The PDK used here is IHP SG13G2 with a modified .lib file: the timing, capacitance and power values were changed, while the .lef, .gds and wire RC files are unchanged. All results below are for the modified .lib, and differ from what the original PDK gives.

===== src/rtl/median_window_3x3.sv =====
// Streaming 3x3 neighbourhood generator: two line buffers plus a 3x3 shift window,
// emitting one full window per accepted pixel once two lines and two columns are buffered.
module median_window_3x3 #(
  parameter int DATA_W     = 8,
  parameter int IMG_WIDTH  = 8,
  parameter int IMG_HEIGHT = 8
) (
  input  logic              clk,
  input  logic              rst_n,
  input  logic              in_valid,
  input  logic [DATA_W-1:0] in_pixel,
  output logic              out_valid,
  output logic [DATA_W-1:0] w00,
  output logic [DATA_W-1:0] w01,
  output logic [DATA_W-1:0] w02,
  output logic [DATA_W-1:0] w10,
  output logic [DATA_W-1:0] w11,
  output logic [DATA_W-1:0] w12,
  output logic [DATA_W-1:0] w20,
  output logic [DATA_W-1:0] w21,
  output logic [DATA_W-1:0] w22,
  output logic              out_eof
);

  localparam int CW = $clog2(IMG_WIDTH);
  localparam int RW = $clog2(IMG_HEIGHT);
  localparam logic [CW-1:0] COL_LAST = CW'(IMG_WIDTH - 1);
  localparam logic [RW-1:0] ROW_LAST = RW'(IMG_HEIGHT - 1);

  logic [CW-1:0] col;
  logic [RW-1:0] row;

  logic [DATA_W-1:0] lb0 [0:IMG_WIDTH-1];
  logic [DATA_W-1:0] lb1 [0:IMG_WIDTH-1];
  logic [DATA_W-1:0] top0;
  logic [DATA_W-1:0] top1;
  logic              emit;

  assign top0 = lb0[col];
  assign top1 = lb1[col];
  assign emit = (row >= RW'(2)) && (col >= CW'(2));

  // Line buffers need no reset; non-blocking writes give read-before-write at the same column.
  always_ff @(posedge clk) begin
    if (rst_n && in_valid) begin
      lb0[col] <= top1;
      lb1[col] <= in_pixel;
    end
  end

  always_ff @(posedge clk) begin
    if (!rst_n) begin
      col       <= '0;
      row       <= '0;
      out_valid <= 1'b0;
      out_eof   <= 1'b0;
      w00 <= '0; w01 <= '0; w02 <= '0;
      w10 <= '0; w11 <= '0; w12 <= '0;
      w20 <= '0; w21 <= '0; w22 <= '0;
    end else begin
      out_valid <= 1'b0;
      out_eof   <= 1'b0;
      if (in_valid) begin
        w00 <= w01; w01 <= w02; w02 <= top0;
        w10 <= w11; w11 <= w12; w12 <= top1;
        w20 <= w21; w21 <= w22; w22 <= in_pixel;
        out_valid <= emit;
        out_eof   <= emit && (row == ROW_LAST) && (col == COL_LAST);
        if (col == COL_LAST) begin
          col <= '0;
          row <= (row == ROW_LAST) ? '0 : row + RW'(1);
        end else begin
          col <= col + CW'(1);
        end
      end
    end
  end

endmodule


===== config.mk =====
export PLATFORM = ihp-sg13g2
export DESIGN_NAME = median_window_3x3
export DESIGN_NICKNAME = d
export VERILOG_FILES = /design/src/rtl/median_window_3x3.sv
export SDC_FILE = /design/constraint.sdc
export NUM_CORES = 1
export LEC_CHECK = 0
export BUFFER_PORTS_ARGS = -buffer_cell sg13g2_buf_2
export CAP_MARGIN = 15
export CORE_ASPECT_RATIO = 0.8
export CORE_MARGIN = 17
export CORE_UTILIZATION = 54
export CTS_BUF_LIST = sg13g2_buf_8
export DETAILED_ROUTE_END_ITERATION = 10
export LIB_FILES = /design/modified/sg13g2_stdcell_typ_1p20V_25C.lib
export PLACE_DENSITY = 0.79
export RECOVER_POWER = 100
export SYNTH_ARGS = -nofsm -noshare
export SYNTH_HDL_FRONTEND = slang
export SYNTH_SLANG_ARGS = --single-unit

===== constraint.sdc =====
create_clock -name clk -period 1.25 [get_ports clk]
set_input_delay 0.25 -clock clk [delete_from_list [all_inputs] [get_ports clk]]
set_output_delay 0.25 -clock clk [all_outputs]
set_load 0.02 [all_outputs]

===== ihp-sg13g2_excerpts/config.mk =====
# From ihp-sg13g2/config.mk (excerpt)
# A value set with ?= is a default, which the design's own settings replace.
export DONT_USE_CELLS += \
sg13g2_lgcp_1 \
sg13g2_sighold \
sg13g2_slgcp_1 \
sg13g2_dfrbp_2
export IO_PLACER_V ?= Metal2
export IO_PLACER_H ?= Metal3
export CORE_MARGIN ?= 17.5
export PLACE_DENSITY ?= 0.65
export MIN_ROUTING_LAYER    ?= Metal2
export MAX_ROUTING_LAYER    ?= Metal5

===== ihp-sg13g2_excerpts/tech.lef =====
# From ihp-sg13g2/lef/sg13g2_tech.lef (excerpt)
LAYER Metal2
  TYPE ROUTING ;
  DIRECTION VERTICAL ;
  PITCH 0.48 ;
  WIDTH 0.20 ;
END Metal2
LAYER Metal3
  TYPE ROUTING ;
  DIRECTION HORIZONTAL ;
  PITCH 0.42 ;
  WIDTH 0.20 ;
END Metal3
LAYER Metal4
  TYPE ROUTING ;
  DIRECTION VERTICAL ;
  PITCH 0.48 ;
  WIDTH 0.20 ;
END Metal4
LAYER Metal5
  TYPE ROUTING ;
  DIRECTION HORIZONTAL ;
  PITCH 0.42 ;
  WIDTH 0.20 ;
END Metal5
# From ihp-sg13g2/lef/sg13g2_stdcell.lef (excerpt)
SITE CoreSite
  CLASS CORE ;
  SIZE 0.48 BY 3.78 ;
END CoreSite

===== ihp-sg13g2_excerpts/setRC.tcl =====
# From ihp-sg13g2/setRC.tcl (excerpt)
# Resistance in kohm and capacitance in pF, per um of wire. Final timing uses extracted values instead.
set_layer_rc -layer Metal2 -resistance 2.53519E-03 -capacitance 1.69121E-04
set_layer_rc -layer Metal3 -resistance 1.54329E-03 -capacitance 1.82832E-04
set_layer_rc -layer Metal4 -resistance 6.31424E-04 -capacitance 1.66454E-04
set_layer_rc -layer Metal5 -resistance 6.84051E-04 -capacitance 8.57431E-05
set_wire_rc -signal -resistance 2.07259E-03 -capacitance 1.73072E-04
set_wire_rc -clock -resistance 2.48603E-03 -capacitance 1.44812E-04

===== ihp-sg13g2_excerpts/modified/cells.lib =====
/* modified .lib: these are not the original PDK's values */
/* An excerpt, not the whole library; the values are the modified ones that the flow read. Cells:
   for some kinds of gate, the type with the most total area after synthesis of the first run. Some
   cells of the worst setup path after synthesis of the first run are included. Delay tables are
   given for some arcs of that path, cut to the rows and columns near its slews and loads. Where
   several tables fit an arc's edges, the slowest sets its delay; tables that set no delay on this
   path are left out. The other tables are samples, cut to their first index points. Everything else
   is left out. */
/* /design/modified/sg13g2_stdcell_typ_1p20V_25C.lib (modified) */
library (sg13g2_stdcell_typ_1p20V_25C) {
  delay_model : table_lookup;
  capacitive_load_unit (1,pf);
  leakage_power_unit : "1pW";
  time_unit : "1ns";
  voltage_unit : "1V";
  input_threshold_pct_fall : 50;
  input_threshold_pct_rise : 50;
  nom_voltage : 1.2;
  output_threshold_pct_fall : 50;
  output_threshold_pct_rise : 50;
  slew_lower_threshold_pct_fall : 20;
  slew_lower_threshold_pct_rise : 20;
  slew_upper_threshold_pct_fall : 80;
  slew_upper_threshold_pct_rise : 80;
  power_lut_template (POWER_7x7ds1) {
    variable_1 : input_transition_time;
    variable_2 : total_output_net_capacitance;
  }
  lu_table_template (TIMING_DELAY_7x7ds1) {
    variable_1 : input_net_transition;
    variable_2 : total_output_net_capacitance;
  }
  power_lut_template (passive_POWER_7x1ds1) {
    variable_1 : input_transition_time;
  }
  cell (sg13g2_a21oi_1) {
    area : 9.072;
    cell_leakage_power : 238.112;
    pin (Y) {
      direction : "output";
      function : "!((A1*A2)+B1)";
      max_capacitance : 0.3;
      timing () {
        related_pin : "A2";
        timing_sense : negative_unate;
        timing_type : combinational;
        cell_fall (TIMING_DELAY_7x7ds1) {
          index_1 ("0.0186, 0.0966, 0.174");
          index_2 ("0.001, 0.0234");
          values ( \
            "0.0690877, 0.218424", \
            "0.11459, 0.277421", \
            "0.1445, 0.328518" \
          );
        }
      }
    }
    pin (A1) {
      direction : "input";
      capacitance : 0.00265225;
    }
    pin (A2) {
      direction : "input";
      capacitance : 0.00268355;
    }
    pin (B1) {
      direction : "input";
      capacitance : 0.0025329;
    }
  }
  cell (sg13g2_a221oi_1) {
    area : 14.5152;
    pin (Y) {
      direction : "output";
      function : "!((A1*A2)+(B1*B2)+C1)";
      max_capacitance : 0.3;
      timing () {
        related_pin : "A2";
        timing_sense : negative_unate;
        timing_type : combinational;
        when : "(A1 * B1 * !B2 * !C1)";
        cell_rise (TIMING_DELAY_7x7ds1) {
          index_1 ("0.0186, 0.0966");
          index_2 ("0.001, 0.0234, 0.039");
          values ( \
            "0.187421, 0.502881, 0.719704", \
            "0.235243, 0.552689, 0.769839" \
          );
        }
      }
    }
    pin (A1) {
      direction : "input";
      capacitance : 0.00261056;
    }
    pin (A2) {
      direction : "input";
      capacitance : 0.00264217;
    }
    pin (B1) {
      direction : "input";
      capacitance : 0.00257359;
    }
    pin (B2) {
      direction : "input";
      capacitance : 0.00265812;
    }
    pin (C1) {
      direction : "input";
      capacitance : 0.00251319;
    }
  }
  cell (sg13g2_and3_1) {
    area : 12.7008;
    cell_leakage_power : 202.394;
    pin (X) {
      direction : "output";
      function : "(A*B*C)";
      max_capacitance : 0.3;
      timing () {
        related_pin : "A";
        timing_sense : positive_unate;
        timing_type : combinational;
        cell_rise (TIMING_DELAY_7x7ds1) {
          index_1 ("0.0186, 0.0966");
          index_2 ("0.001, 0.0234");
          values ( \
            "0.10788, 0.19861", \
            "0.14604, 0.237382" \
          );
        }
      }
    }
    pin (A) {
      direction : "input";
      capacitance : 0.00240893;
    }
    pin (B) {
      direction : "input";
      capacitance : 0.00238869;
    }
    pin (C) {
      direction : "input";
      capacitance : 0.00239636;
    }
  }
  cell (sg13g2_buf_1) {
    area : 7.2576;
    cell_leakage_power : 242.697;
    pin (X) {
      direction : "output";
      function : "A";
      max_capacitance : 0.3;
    }
    pin (A) {
      direction : "input";
      capacitance : 0.00192388;
    }
  }
  cell (sg13g2_buf_16) {
    area : 45.36;
    pin (X) {
      direction : "output";
      function : "A";
      max_capacitance : 4.8;
      timing () {
        related_pin : "A";
        timing_sense : positive_unate;
        timing_type : combinational;
        cell_rise (TIMING_DELAY_7x7ds1) {
          index_1 ("0.0186, 0.0966, 0.174");
          index_2 ("0.001, 0.3744, 0.624");
          values ( \
            "0.0542905, 0.126044, 0.168783", \
            "0.0908017, 0.163713, 0.206362", \
            "0.114485, 0.189352, 0.231812" \
          );
        }
      }
    }
    pin (A) {
      direction : "input";
      capacitance : 0.0144924;
    }
  }
  cell (sg13g2_dfrbpq_1) {
    area : 48.9888;
    cell_leakage_power : 1378.39;
    pin (Q) {
      direction : "output";
      function : "IQ";
      max_capacitance : 0.3;
      timing () {
        related_pin : "CLK";
        timing_sense : non_unate;
        timing_type : rising_edge;
        cell_rise (TIMING_DELAY_7x7ds1) {
          index_1 ("0.0186, 0.0966");
          index_2 ("0.001, 0.0234, 0.039");
          values ( \
            "0.242284, 0.343412, 0.410552", \
            "0.300519, 0.402538, 0.469858" \
          );
        }
      }
    }
    pin (CLK) {
      direction : "input";
      capacitance : 0.00224344;
      internal_power () {
        rise_power (passive_POWER_7x1ds1) {
          index_1 ("0.0186, 0.0966, 0.174");
          values ( \
            "0.0114887, 0.0110869, 0.0111144" \
          );
        }
      }
    }
    pin (D) {
      direction : "input";
      capacitance : 0.00114989;
    }
    pin (RESET_B) {
      direction : "input";
      capacitance : 0.00412019;
    }
    ff (IQ,IQN) {
      clear : "RESET_B'";
      clocked_on : "CLK";
      next_state : "D";
    }
  }
  cell (sg13g2_inv_1) {
    area : 5.4432;
    cell_leakage_power : 98.915;
    pin (Y) {
      direction : "output";
      function : "!(A)";
      max_capacitance : 0.3;
      timing () {
        related_pin : "A";
        timing_sense : negative_unate;
        timing_type : combinational;
        cell_rise (TIMING_DELAY_7x7ds1) {
          index_1 ("0.0186, 0.0966");
          index_2 ("0.001, 0.0234");
          values ( \
            "0.0226212, 0.0933866", \
            "0.0438167, 0.140117" \
          );
        }
      }
    }
    pin (A) {
      direction : "input";
      capacitance : 0.00298215;
    }
  }
  cell (sg13g2_mux2_1) {
    area : 18.144;
    cell_leakage_power : 391.679;
    pin (X) {
      direction : "output";
      function : "(!S*A0)+(S*A1)";
      max_capacitance : 0.3;
      timing () {
        related_pin : "A0";
        timing_sense : positive_unate;
        timing_type : combinational;
        cell_fall (TIMING_DELAY_7x7ds1) {
          index_1 ("0.0186, 0.0966");
          index_2 ("0.001, 0.0234");
          values ( \
            "0.116622, 0.205939", \
            "0.15454, 0.245165" \
          );
        }
      }
      timing () {
        related_pin : "S";
        timing_sense : negative_unate;
        timing_type : combinational;
        when : "(A0 * !A1)";
        cell_fall (TIMING_DELAY_7x7ds1) {
          index_1 ("0.0186, 0.0966");
          index_2 ("0.001, 0.0234");
          values ( \
            "0.166328, 0.245621", \
            "0.20639, 0.285596" \
          );
        }
      }
      internal_power () {
        related_pin : "S";
        rise_power (POWER_7x7ds1) {
          index_1 ("0.0186, 0.0966");
          index_2 ("0.001, 0.0234, 0.039");
          values ( \
            "0.0112552, 0.0117271, 0.0117612", \
            "0.0111419, 0.0115899, 0.0116624" \
          );
        }
      }
    }
    pin (A0) {
      direction : "input";
      capacitance : 0.00194638;
    }
    pin (A1) {
      direction : "input";
      capacitance : 0.00201923;
    }
    pin (S) {
      direction : "input";
      capacitance : 0.00353522;
    }
  }
  cell (sg13g2_nand2_1) {
    area : 7.2576;
    cell_leakage_power : 153.554;
    pin (Y) {
      direction : "output";
      function : "!(A*B)";
      max_capacitance : 0.3;
      timing () {
        related_pin : "A";
        timing_sense : negative_unate;
        timing_type : combinational;
        cell_rise (TIMING_DELAY_7x7ds1) {
          index_1 ("0.0186, 0.0966");
          index_2 ("0.001, 0.0234, 0.039");
          values ( \
            "0.0240811, 0.0920719, 0.137902", \
            "0.0463279, 0.137284, 0.184748" \
          );
        }
      }
      internal_power () {
        related_pin : "B";
        rise_power (POWER_7x7ds1) {
          index_1 ("0.0186, 0.0966");
          index_2 ("0.001, 0.0234");
          values ( \
            "0.0020716, 0.00222829", \
            "0.00190959, 0.00208372" \
          );
        }
      }
    }
    pin (A) {
      direction : "input";
      capacitance : 0.00297251;
    }
    pin (B) {
      direction : "input";
      capacitance : 0.00306746;
    }
  }
  cell (sg13g2_nor2_1) {
    area : 7.2576;
    cell_leakage_power : 169.993;
    pin (Y) {
      direction : "output";
      function : "!(A+B)";
      max_capacitance : 0.3;
      timing () {
        related_pin : "A";
        timing_sense : negative_unate;
        timing_type : combinational;
        cell_rise (TIMING_DELAY_7x7ds1) {
          index_1 ("0.0186, 0.0966, 0.174");
          index_2 ("0.001, 0.0234, 0.039");
          values ( \
            "0.0511764, 0.210959, 0.320489", \
            "0.0800449, 0.248929, 0.358828", \
            "0.095731, 0.282059, 0.39336" \
          );
        }
      }
    }
    pin (A) {
      direction : "input";
      capacitance : 0.00240214;
    }
    pin (B) {
      direction : "input";
      capacitance : 0.00230606;
    }
  }
  cell (sg13g2_o21ai_1) {
    area : 9.072;
    cell_leakage_power : 174.763;
    pin (Y) {
      direction : "output";
      function : "!((A1+A2)*B1)";
      max_capacitance : 0.3;
      timing () {
        related_pin : "A1";
        timing_sense : negative_unate;
        timing_type : combinational;
        cell_rise (TIMING_DELAY_7x7ds1) {
          index_1 ("0.0186, 0.0966, 0.174");
          index_2 ("0.001, 0.0234, 0.039");
          values ( \
            "0.0882308, 0.295188, 0.436899", \
            "0.12586, 0.337962, 0.480047", \
            "0.150327, 0.37457, 0.517175" \
          );
        }
      }
    }
    pin (A1) {
      direction : "input";
      capacitance : 0.00337155;
    }
    pin (A2) {
      direction : "input";
      capacitance : 0.0033406;
    }
    pin (B1) {
      direction : "input";
      capacitance : 0.00320963;
    }
  }
  cell (sg13g2_tiehi) {
    area : 7.2576;
    cell_leakage_power : 74.9053;
    pin (L_HI) {
      direction : "output";
      function : "1";
    }
  }
  cell (sg13g2_xnor2_1) {
    area : 14.5152;
    cell_leakage_power : 366.162;
    pin (Y) {
      direction : "output";
      function : "!(A^B)";
      max_capacitance : 0.3;
      timing () {
        related_pin : "A";
        timing_sense : non_unate;
        timing_type : combinational;
        cell_rise (TIMING_DELAY_7x7ds1) {
          index_1 ("0.0186, 0.0966");
          index_2 ("0.001, 0.0234");
          values ( \
            "0.0598357, 0.205057", \
            "0.0901316, 0.240441" \
          );
        }
      }
    }
    pin (A) {
      direction : "input";
      capacitance : 0.00382282;
    }
    pin (B) {
      direction : "input";
      capacitance : 0.00346005;
    }
  }
}

# results with the modified .lib
# Cells and area after synthesis of the first run, for the excerpt's cell types
# synth_cell_usage
lib_cell,n,area_um2
dfrbpq_1,211,10336.6
mux2_1,186,3374.8
nand2_1,120,870.9
a21oi_1,66,598.8
buf_1,31,225.0
a221oi_1,8,116.1
nor2_1,16,116.1
buf_16,2,90.7
o21ai_1,9,81.6
inv_1,11,59.9
xnor2_1,3,43.5
and3_1,2,25.4
tiehi,1,7.3
types not in the excerpt (14),100,1407.4
total,766,17354.1

# Cell delays on the worst setup path before layout of the first run
# OpenSTA, ideal clock, no wires.
# synth_path_start
path_kind,flip-flop to flip-flop
launch_clk_at_ns,0.0000
# synth_path_arcs
lib_cell,arc,edges,input_slew_ns,load_cap_pF,cell_delay_ns,t_out_ns
dfrbpq_1,CLK to Q,rise to rise,0.0000,0.0147,0.2903,0.2903
buf_16,A to X,rise to rise,0.1083,0.0428,0.1026,0.3929
buf_16,A to X,rise to rise,0.0278,0.0308,0.0643,0.4572
mux2_1,S to X,rise to fall,0.0214,0.0019,0.1710,0.6282
mux2_1,A0 to X,fall to fall,0.0391,0.0026,0.1330,0.7612
a221oi_1,A2 to Y,fall to rise,0.0413,0.0027,0.2256,0.9868
a21oi_1,A2 to Y,rise to fall,0.1656,0.0012,0.1426,1.1294
# synth_capture
t_arrival_ns,1.1294
required_time_ns,1.0382
path_slack_ns,-0.0911

# results with the modified .lib
==> results.md, run 1 <==
* I/O pins at 85
* Total gr overflow at 0
* Antenna Nets Post-Route at 0
* Yosys cell types at 27
* Register-to-register setup slack at -0.28 ns
* GRT Total Usage at 0.0938
* Vias per inst at 5.53
* Post-synthesis mux area share at 0.212
* Gpl congestion at 0.474
* Tap Count at 0
* Arrival @ worst endpoint at 1.56 ns
* CP Class: register to register
* Num CTS Buffers at 32
* Period minus WS final at 1.53 ns
* Initial core utilization at 0.561
* Reg-to-Reg Start: col[0]
* Clock Skews at 0.00947 ns
* Switching power total at 0.00265 W
* Bufs and invs on worst path at 2
* Maximum clock frequency at 0.653 GHz
* Residual DRC at 0
* Average size of a mapped cell at 22.7 um2
* Cell taking the most area after synthesis: dfrbpq_1
* Routed WL at 33.4 mm
* Pins Over Slew Limit at 0
* CTS Sinks at 211
* Initial antenna violation count at 0
* Top cells by area, synth: dfrbpq_1 60%, mux2_1 19%, nand2_1 5.0%
* Leak pwr at 1180 nW
* Flop pwr share at 0.651
* Critical Path RT at 1.27 ns
* P per Cell Area at 783 mW/mm2
* Sequential area share after synthesis at 0.596
* Clk Tree Root Cell: buf_8
* Fin area at 0.0220 mm2
* Critical path peak fanout at 5
* First-pass GRT wire length at 49.9 mm
* Reg clk slew, reported paths at 0.03 ns
* Worst rel slew slack at 0.899
* Commonest non-fill, non-tap cell in the layout: tiehi
* Most frequent cells in the layout: 211 x tiehi, 209 x dfrbpq_1, 186 x mux2_1, 156 x buf_1, 115 x nand2_1
* Run status: complete, but fails checks
* Worst stage delay on the critical path at 0.34 ns
* Maximum number of pins on one net before global-route repair at 9
* DP Area at 0.0200 mm2
* # fillers at 1355
* Rows at 41
* DPL Wire Length at 23.9 mm
* Cell Chain, Critical Path: buf_2 -> buf_8 -> mux2_1 -> mux2_1 -> a221oi_1 -> a21oi_1
* Critical Path End: w02[4]
* Horiz. Die Dim at 234 um
* Worst slew pin tran at 0.252 ns
* Critical Path Slowest Stage Cell: dfrbpq_2
* Drt wl/cell at 27.8 um
* Max_cap viols at 0
* Pint at 0.0146 W
* Crit path depth at 6
* Vias in the first global route at 7042
* RSZ-0062 raised after global routing: true
* Largest family of logic cells by synthesized area: multiplexers
* H-Tree Depth at 2
* Failing checks: setup timing
* FF-to-FF End: w02[4]
* Number of port buffers at 84
* Syn Inst Count at 766
* Simple-Gate Fraction of Synth Area at 0.0739
* CTS tree: built
* Die Area at 0.0456 mm2
* Nets@finish at 1213
* Synth top area share at 0.596
* Register-to-Register Path Depth at 6
* Hold Worst Slack at 0.253 ns
* Switch share at 0.154
* CP delay by family, top: compound AO/OA/AOI/OAI gates
* Hold Path Class: input pin to register
* Total Negative Setup Slacks at -18.37 ns
* Critical path startpoint category: register
* XOR/XNOR Fraction of Synth Area at 0.00502
* Area Overhead vs Synth at 26.6%
* Vias at 6652
* Die height at 194 um
* Core area at 0.0309 mm2
* Comb power frac at 0.138
* Worst-Skew Late Latency at 0.25 ns
* ANT cells at 0
* Iteration-0 DRC Markers at 374
* Crit end category: register
* Period utilization at 1.23
* # setup viols final at 140
* Yosys warnings at 1
* Yosys reg bits at 211
* Post-synthesis compound-gate area fraction at 0.0574
* Clock power frac at 0.210
* Syn Std Cell Area at 0.0174 mm2
* Critical Path Start: col[0]
* Synth Flop Type: dfrbpq_1
* Worst setup margin at -0.282 ns
* Worst path most repeated cell: mux2_1
* Share of layout cells above drive strength 1 at 0.136
* First-pass DRT Iterations at 4
* Hold Path Cell Cnt at 3
* Clk buf depth at 3
* Max-fanout violation count at 0
* Final hold vios at 0
* CTS Hold Bufs at 0
* Max VDD drop at 11.6 mV
[worst register-to-register path, delay by kind of cell (launching register included)]
kind            cells  stage delay, ns
compound gates      2            0.46
flops               1            0.34
buf+inv             2            0.19
mux                 2            0.32
[metal layers]
| metal | share of wire | up-vias | GRT usage | routed length (um) |
|---|---|---|---|---|
| Metal1 | - | 3476 | - | - |
| Metal2 | 0.55 | 3049 | 0.233 | 18300 |
| Metal3 | 0.43 | 127 | 0.150 | 14300 |
| Metal4 | 0.023 | 0 | 0.00205 | 763 |
| Metal5 | 0 | - | 0 | 0 |
[cells in the mapped netlist (3+ instances only)]
cell type    n
buf_1       31
o21ai_1      9
mux4_1       8
a22oi_1     16
nand2b_1    12
nor2b_1      6
inv_1       11
a221oi_1     8
nand3_1      5
buf_8        9
mux2_1     186
dfrbpq_1   211
buf_4       15
nor3_1       4
nand2_1    120
a21oi_1     66
xnor2_1      3
nor2_1      16
buf_2       16
xor2_1       3
[sequential cells by signal, summed over array words and instances (netlist names), 8 cells and up, named ones only]
| name | cells |
|---|---|
| w21 | 8 |
| w12 | 8 |
| w20 | 8 |
| w01 | 8 |
| w22 | 8 |
| lb0 | 64 |
| w00 | 8 |
| w02 | 8 |
| lb1 | 64 |
| w10 | 8 |
| w11 | 8 |
[final cells by class]
type                    instances  area, um2  area share
multi-input cells             468       6120       0.279
flip-flops and latches        211      10300       0.471
inverters                      13       85.3     0.00388
repair buffers                265       3080       0.140
clock inverters                 1       5.44    0.000248
tie cells                     211       1530      0.0697
clock buffers                  34        802      0.0365
[kinds of logic after synthesis]
kind of cell	Yosys count
XOR/XNOR	6
buffers and inverters	86
AND/OR/NAND/NOR	167
multiplexers	194
flip-flops	211
other	1
AO/OA/AOI/OAI	101
[power by group through the flow]
stage                     Clock (W)  Combinational (W)  Sequential [W]
after floorplan                   0            0.00158          0.0112
after global placement            0            0.00202          0.0113
after detailed placement          0            0.00206          0.0113
after CTS                   0.00362            0.00231          0.0112
after global routing        0.00387            0.00257          0.0113
final                       0.00362            0.00238          0.0112
[through the flow]
step	power, W	utilization	cells	setup slack, ns
floorplan	0.0128	-	976	-0.0415
global placement	0.0133	0.646	1143	-0.259
detailed placement	0.0133	0.646	1143	-0.274
CTS	0.0171	0.703	1196	-0.218
global route	0.0177	0.710	1203	-0.376
finish	0.0172	0.710	1203	-0.282
[worst min path at each step]
stage                    to        start  slack (ns)
floorplan           out_eof       row[2]        0.40
global placement    out_eof       row[2]        0.43
detailed placement  out_eof       row[2]        0.44
CTS                  w22[6]  in_pixel[6]        0.24
global route         w22[7]  in_pixel[7]        0.25
finish               w22[6]  in_pixel[6]        0.25
[what timing repair did]
action	4_1_cts	5_1_grt
pin swaps	15	13
setup buffers	18	11
endpoints found under the setup margin	147	148
resized for setup	111	36
Power figures use the tool's default switching activity.
==> inputs of run 2 (changes only) <==
--- a/config.mk
+++ b/config.mk
@@ -13,7 +13,7 @@
 export CTS_BUF_LIST = sg13g2_buf_8
 export DETAILED_ROUTE_END_ITERATION = 10
 export LIB_FILES = /design/modified/sg13g2_stdcell_typ_1p20V_25C.lib
-export PLACE_DENSITY = 0.79
+export PLACE_DENSITY = 0.87
 export RECOVER_POWER = 100
 export SYNTH_ARGS = -nofsm -noshare
 export SYNTH_HDL_FRONTEND = slang
# results with the modified .lib
==> results.md, run 2 (synthesis results as in run 1) <==
* Max-fanout violation count at 0 (unchanged)
* Initial antenna violation count at 0 (unchanged)
* Switching power total at 0.00272 W (was 0.00265 W)
* Final hold vios at 0 (unchanged)
* Leak pwr at 1210 nW (was 1180 nW)
* Setup slack at placement at -0.259 ns (was -0.274 ns)
* DP Area at 0.0199 mm2 (was 0.0200 mm2)
* Horiz. Die Dim at 234 um (unchanged)
* I/O pins at 85 (unchanged)
* Critical path startpoint category: register (unchanged)
* Clk Tree Root Cell: buf_8 (unchanged)
* Fin area at 0.0217 mm2 (was 0.0220 mm2)
* Worst path most repeated cell: buf_8 (was mux2_1)
* GR Util Metal2 at 0.251 (was 0.233)
* Critical Path RT at 1.30 ns (was 1.27 ns)
* Tap Count at 0 (unchanged)
* H-Tree Depth at 2 (unchanged)
* Run status: complete, but fails checks (unchanged)
* P per Cell Area at 791 mW/mm2 (was 783 mW/mm2)
* # setup viols final at 151 (was 140)
* Number of port buffers at 84 (unchanged)
* Flop pwr share at 0.654 (was 0.651)
* Metal3 Track Usage GR at 0.158 (was 0.150)
* Commonest non-fill, non-tap cell in the layout: tiehi (unchanged)
* Reg clk slew, reported paths at 0.03 ns (about the same)
* Critical Path Slowest Stage Cell: dfrbpq_2 (unchanged)
* First-pass GRT wire length at 53.0 mm (was 49.9 mm)
* Vias in the first global route at 7270 (was 7042)
* Die height at 194 um (unchanged)
* Critical path peak fanout at 5 (unchanged)
* Iteration-0 DRC Markers at 429 (was 374)
* Drt wl/cell at 29.5 um (was 27.8 um)
* Pint at 0.0144 W (was 0.0146 W)
* Gpl congestion at 0.464 (was 0.474)
* Clk buf depth at 3 (unchanged)
* Hold Path Class: input pin to register (unchanged)
* Period utilization at 1.20 (was 1.23)
* Metal4 Track Usage GR at 0.00489 (was 0.00205)
* Most Crowded Layer GR: Metal2 (unchanged)
* Rows at 41 (unchanged)
* CP Class: register to register (unchanged)
* Most frequent cells in the layout: 211 x tiehi, 207 x dfrbpq_1, 186 x mux2_1, 159 x buf_1, 118 x nand2_1 (was 211 x tiehi, 209 x dfrbpq_1, 186 x mux2_1, 156 x buf_1, 115 x nand2_1)
* Clock power frac at 0.209 (was 0.210)
* Routed WL at 35.4 mm (was 33.4 mm)
* Period minus WS final at 1.50 ns (was 1.53 ns)
* Arrival @ worst endpoint at 1.56 ns (about the same)
* # fillers at 1280 (was 1355)
* Failing checks: setup timing (unchanged)
* Switch share at 0.159 (was 0.154)
* Largest regs: lb0 x64, lb1 x64 (unchanged)
* ANT cells at 0 (unchanged)
* Crit end category: register (unchanged)
* Core area at 0.0309 mm2 (unchanged)
* Maximum number of pins on one net before global-route repair at 9 (unchanged)
* Worst slew pin tran at 0.246 ns (was 0.252 ns)
* Residual DRC at 0 (unchanged)
* Worst stage delay on the critical path at 0.30 ns (was 0.34 ns)
* DPL Wire Length at 24.5 mm (was 23.9 mm)
* Max VDD drop at 11.6 mV (about the same)
* Cell Chain, Critical Path: buf_8 -> buf_1 -> buf_8 -> inv_8 -> buf_8 -> nand2_2 -> buf_2 -> nor3_2 -> buf_8 -> buf_8 -> mux2_1 (was buf_2 -> buf_8 -> mux2_1 -> mux2_1 -> a221oi_1 -> a21oi_1)
* CTS Sinks at 211 (unchanged)
* Worst-Skew Late Latency at 0.25 ns (about the same)
* Clock Skews at 0.00893 ns (was 0.00947 ns)
* Vias per inst at 5.79 (was 5.53)
* Maximum clock frequency at 0.665 GHz (was 0.653 GHz)
* CTS tree: built (unchanged)
* Area Overhead vs Synth at 25.0% (was 26.6%)
* Pins Over Slew Limit at 0 (unchanged)
* First-pass DRT Iterations at 4 (unchanged)
* Die Area at 0.0456 mm2 (unchanged)
* Nets@finish at 1210 (was 1213)
* Total gr overflow at 0 (unchanged)
* Max_cap viols at 0 (unchanged)
* Share of layout cells above drive strength 1 at 0.131 (was 0.136)
* Worst rel slew slack at 0.902 (was 0.899)
* GRT Total Usage at 0.100 (was 0.0938)
* Vias at 6942 (was 6652)
* RSZ-0062 raised after global routing: true (unchanged)
* Num CTS Buffers at 32 (unchanged)
* Comb power frac at 0.136 (was 0.138)
* Initial core utilization at 0.561 (unchanged)
* Antenna Nets Post-Route at 0 (unchanged)
* Worst setup margin at -0.254 ns (was -0.282 ns)
==> run 2: cell count changes in the layout (fill, tap and decap cells not counted), moves of 3 or more <==
cell	delta
buf_1	+3
buf_8	-8
buf_4	+8
buf_2	-3
nand2_1	+3
nand2_2	-3
buf_16	-4
==> run 2: routing by layer <==
| metal | wire length, um | vias up |
|---|---|---|
| Metal1 | - | 3494 |
| Metal2 | 18800 | 3215 |
| Metal3 | 15100 | 231 |
| Metal4 | 1580 | 2 |
| Metal5 | 2 | - |
==> run 2: repair_timing <==
item | in CTS | in global routing
gates resized for setup | 99 | 44
endpoints found under the setup margin | 148 | 148
setup buffers | 29 | 12
hold buffers | 0 | 0
pin swaps | 22 | 12
==> run 2: critical path, delay by kind of cell, from the launching register on <==
family,cells,cell delay [ns]
simple gates,2,0.19
mux,1,0.20
buf+inv,8,0.63
flops,1,0.30
==> run 2: layout make-up <==
class / count / area, um2 / area share
Clock buffer: 33 / 778 / 0.0359
Clock inverter: 1 / 10.9 / 0.000502
Inverter: 13 / 85.3 / 0.00393
Multi-Input combinational cell: 468 / 6110 / 0.281
Sequential cell: 211 / 10300 / 0.477
Tie cell: 211 / 1530 / 0.0706
Timing Repair Buffer: 262 / 2840 / 0.131
==> run 2: power by group through the flow <==
stage          Clock, W  Sequential, W  Combinational [W]
2_1_floorplan         0         0.0112            0.00158
3_3_place_gp          0         0.0113            0.00198
3_5_place_dp          0         0.0113            0.00205
4_1_cts         0.00356         0.0112            0.00227
5_1_grt         0.00382         0.0113            0.00251
6_report        0.00359         0.0112            0.00234
==> run 2: worst paths after layout <==
| kind | slack, ns | end | startpoint | depth (start not counted) |
|---|---|---|---|---|
| max | -0.25 | lb1[4][3] | col[0] | 11 |
| min | 0.24 | w22[5] | in_pixel[5] | 3 |
| max reg2reg | -0.25 | lb1[4][3] | col[0] | 11 |
| min reg2reg | 0.45 | out_eof | row[2] | 2 |
==> run 2: stage by stage <==
step | utilization | hold WS (ns) | TNS [ns] | cells | total power [W]
CTS | 0.698 | 0.225 | -17.36 | 1195 | 0.0170
global placement | 0.644 | 0.428 | -19.37 | 1133 | 0.0132
finish | 0.701 | 0.243 | -25.83 | 1199 | 0.0172
global route | 0.701 | 0.229 | -34.93 | 1199 | 0.0176
detailed placement | 0.644 | 0.442 | -26.16 | 1133 | 0.0133
floorplan | - | 0.401 | -0.0928 | 976 | 0.0128
==> inputs of run 3 (changes only) <==
--- a/config.mk
+++ b/config.mk
@@ -9,11 +9,11 @@
 export CAP_MARGIN = 15
 export CORE_ASPECT_RATIO = 0.8
 export CORE_MARGIN = 17
-export CORE_UTILIZATION = 54
+export CORE_UTILIZATION = 25
 export CTS_BUF_LIST = sg13g2_buf_8
 export DETAILED_ROUTE_END_ITERATION = 10
 export LIB_FILES = /design/modified/sg13g2_stdcell_typ_1p20V_25C.lib
-export PLACE_DENSITY = 0.87
+export PLACE_DENSITY = 0.43
 export RECOVER_POWER = 100
 export SYNTH_ARGS = -nofsm -noshare
 export SYNTH_HDL_FRONTEND = slang
# results with the modified .lib
==> results.md, run 3 (synthesis results as in run 1) <==
* Number of port buffers at 84 (unchanged)
* Iteration-0 DRC Markers at 163 (was 429)
* Crit end category: register (unchanged)
* Metal4 WL at 449 um (was 1.58 mm)
* Worst rel slew slack at 0.914 (was 0.902)
* Core area at 0.0678 mm2 (was 0.0309 mm2)
* Nets@finish at 1213 (was 1210)
* Leak pwr at 4120 nW (was 1210 nW)
* Maximum clock frequency at 0.668 GHz (was 0.665 GHz)
* Largest regs: lb0 x64, lb1 x64 (unchanged)
* I/O pins at 85 (unchanged)
* Worst setup margin at -0.247 ns (was -0.254 ns)
* First-pass GRT wire length at 53.6 mm (was 53.0 mm)
* Final hold vios at 0 (unchanged)
* Run status: complete, but fails checks (unchanged)
* RSZ-0062 raised after global routing: true (unchanged)
* CP delay by family, top: compound AO/OA/AOI/OAI gates (was buffers and inverters)
* Hold Path Class: input pin to register (unchanged)
* Critical path startpoint category: register (unchanged)
* Clk Tree Root Cell: buf_8 (unchanged)
* Num CTS Buffers at 32 (unchanged)
* Maximum number of pins on one net before global-route repair at 9 (unchanged)
* Vias per inst at 5.36 (was 5.79)
* Period minus WS final at 1.50 ns (about the same)
* Initial core utilization at 0.256 (was 0.561)
* Total gr overflow at 0 (unchanged)
* Tap Count at 0 (unchanged)
* CTS tree: built (unchanged)
* Reg clk slew, reported paths at 0.03 ns (about the same)
* Critical Path RT at 1.29 ns (was 1.30 ns)
* Rows at 61 (was 41)
* Worst stage delay on the critical path at 0.38 ns (was 0.30 ns)
* Bufs and invs on worst path at 2 (was 8)
* Die height at 270 um (was 194 um)
* Hold Path Cell Cnt at 3 (unchanged)
* Area Overhead vs Synth at 26.7% (was 25.0%)
* Top Metal Used: Metal4 (was Metal5)
* Routed wl Metal3 at 18.7 mm (was 15.1 mm)
* Die Area at 0.0886 mm2 (was 0.0456 mm2)
* Worst-Skew Late Latency at 0.26 ns (was 0.25 ns)
* Worst slew pin tran at 0.215 ns (was 0.246 ns)
* Period utilization at 1.20 (about the same)
* H-Tree Depth at 2 (unchanged)
* DRT Metal2 WL at 17.5 mm (was 18.8 mm)
* ANT cells at 0 (unchanged)
* Max-fanout violation count at 0 (unchanged)
* Max_cap viols at 0 (unchanged)
* DPL Wire Length at 27.7 mm (was 24.5 mm)
* Routed WL at 36.7 mm (was 35.4 mm)
* First-pass DRT Iterations at 4 (unchanged)
* Vias in the first global route at 7137 (was 7270)
* Commonest non-fill, non-tap cell in the layout: tiehi (unchanged)
* Clk buf depth at 3 (unchanged)
* Crit path depth at 6 (was 11)
* CTS Sinks at 211 (unchanged)
* Arrival @ worst endpoint at 1.54 ns (was 1.56 ns)
* GRT Total Usage at 0.0537 (was 0.100)
* CP Class: register to register (unchanged)
* Critical path peak fanout at 6 (was 5)
* Vias at 6443 (was 6942)
* Pins Over Slew Limit at 0 (unchanged)
* Residual DRC at 0 (unchanged)
* Gpl congestion at 0.472 (was 0.464)
* Clock Skews at 0.00735 ns (was 0.00893 ns)
* Antenna Nets Post-Route at 0 (unchanged)
* Cell Chain, Critical Path: buf_1 -> buf_8 -> mux2_1 -> mux2_1 -> a221oi_1 -> a21oi_1 (was buf_8 -> buf_1 -> buf_8 -> inv_8 -> buf_8 -> nand2_2 -> buf_2 -> nor3_2 -> buf_8 -> buf_8 -> mux2_1)
* Register-to-Register Path Depth at 6 (was 11)
* Post-Layout Cell Count at 1202 (was 1199)
* Final Util at 0.324 (was 0.701)
* Failing checks: setup timing (unchanged)
* Most frequent cells in the layout: 211 x tiehi, 207 x dfrbpq_1, 186 x mux2_1, 117 x nand2_1, 117 x buf_1 (was 211 x tiehi, 207 x dfrbpq_1, 186 x mux2_1, 159 x buf_1, 118 x nand2_1)
* Critical Path Slowest Stage Cell: dfrbpq_2 (unchanged)
* Drt wl/cell at 30.5 um (was 29.5 um)
* Initial antenna violation count at 0 (unchanged)
* Hold Worst Slack at 0.235 ns (was 0.243 ns)
* # setup viols final at 148 (was 151)
* Placed cells at 1144 (was 1133)
* P per Cell Area at 786 mW/mm2 (was 791 mW/mm2)
* Horiz. Die Dim at 329 um (was 234 um)
* Share of layout cells above drive strength 1 at 0.171 (was 0.131)
* Worst path most repeated cell: mux2_1 (was buf_8)
* Max VDD drop at 8.83 mV (was 11.6 mV)
* Total Negative Setup Slacks at -22.06 ns (was -25.83 ns)
-- run 3: per-layer routing --
metal   vias to the layer above  track usage
Metal1                     3486            -
Metal2                     2904        0.112
Metal3                       53        0.103
Metal4                        0            0
Metal5                        -            0
-- run 3: layout make-up --
type	count	area [um2]
Clock buffer	33	778
Clock inverter	1	10.9
Fill cell	4392	45800
Inverter	13	74.4
Multi-Input combinational cell	468	6120
Sequential cell	211	10300
Tie cell	211	1530
Timing Repair Buffer	265	3140
-- run 3: path summary, 6_finish.rpt --
path               startpoint         to  slack [ns]
hold reg to reg     lb1[1][1]  lb1[1][1]        0.45
hold / removal    in_pixel[7]     w22[7]        0.24
setup reg to reg       col[0]     w02[6]       -0.25
setup / recovery       col[0]     w02[6]       -0.25
-- run 3: worst reg2reg max path, stage by stage (launching register included) --
cell and delay [ns]:
dfrbpq_2 0.38, buf_1 0.12, buf_8 0.07, mux2_1 0.17, mux2_1 0.15, a221oi_1 0.22, a21oi_1 0.17
-- run 3: timing repair --
item	in CTS	in global routing
endpoints found under the setup margin	147	148
hold buffers	0	0
pin swaps	22	18
setup buffers	20	10
resized for setup	106	44
-- run 3: power by group --
part	total, W	internal, W	switching [W]
sequential	0.0112	0.0109	0.000318
clock	0.00369	0.00213	0.00155
combinational	0.00243	0.00156	0.000866
-- run 3: per-stage QoR --
step	setup WS [ns]	total power [W]	instance area (um2)
2_1_floorplan	-0.0415	0.0128	18900
3_3_place_gp	-0.384	0.0134	20000
3_5_place_dp	-0.377	0.0134	20000
4_1_cts	-0.236	0.0175	21700
5_1_grt	-0.300	0.0180	22000
6_report	-0.247	0.0173	22000
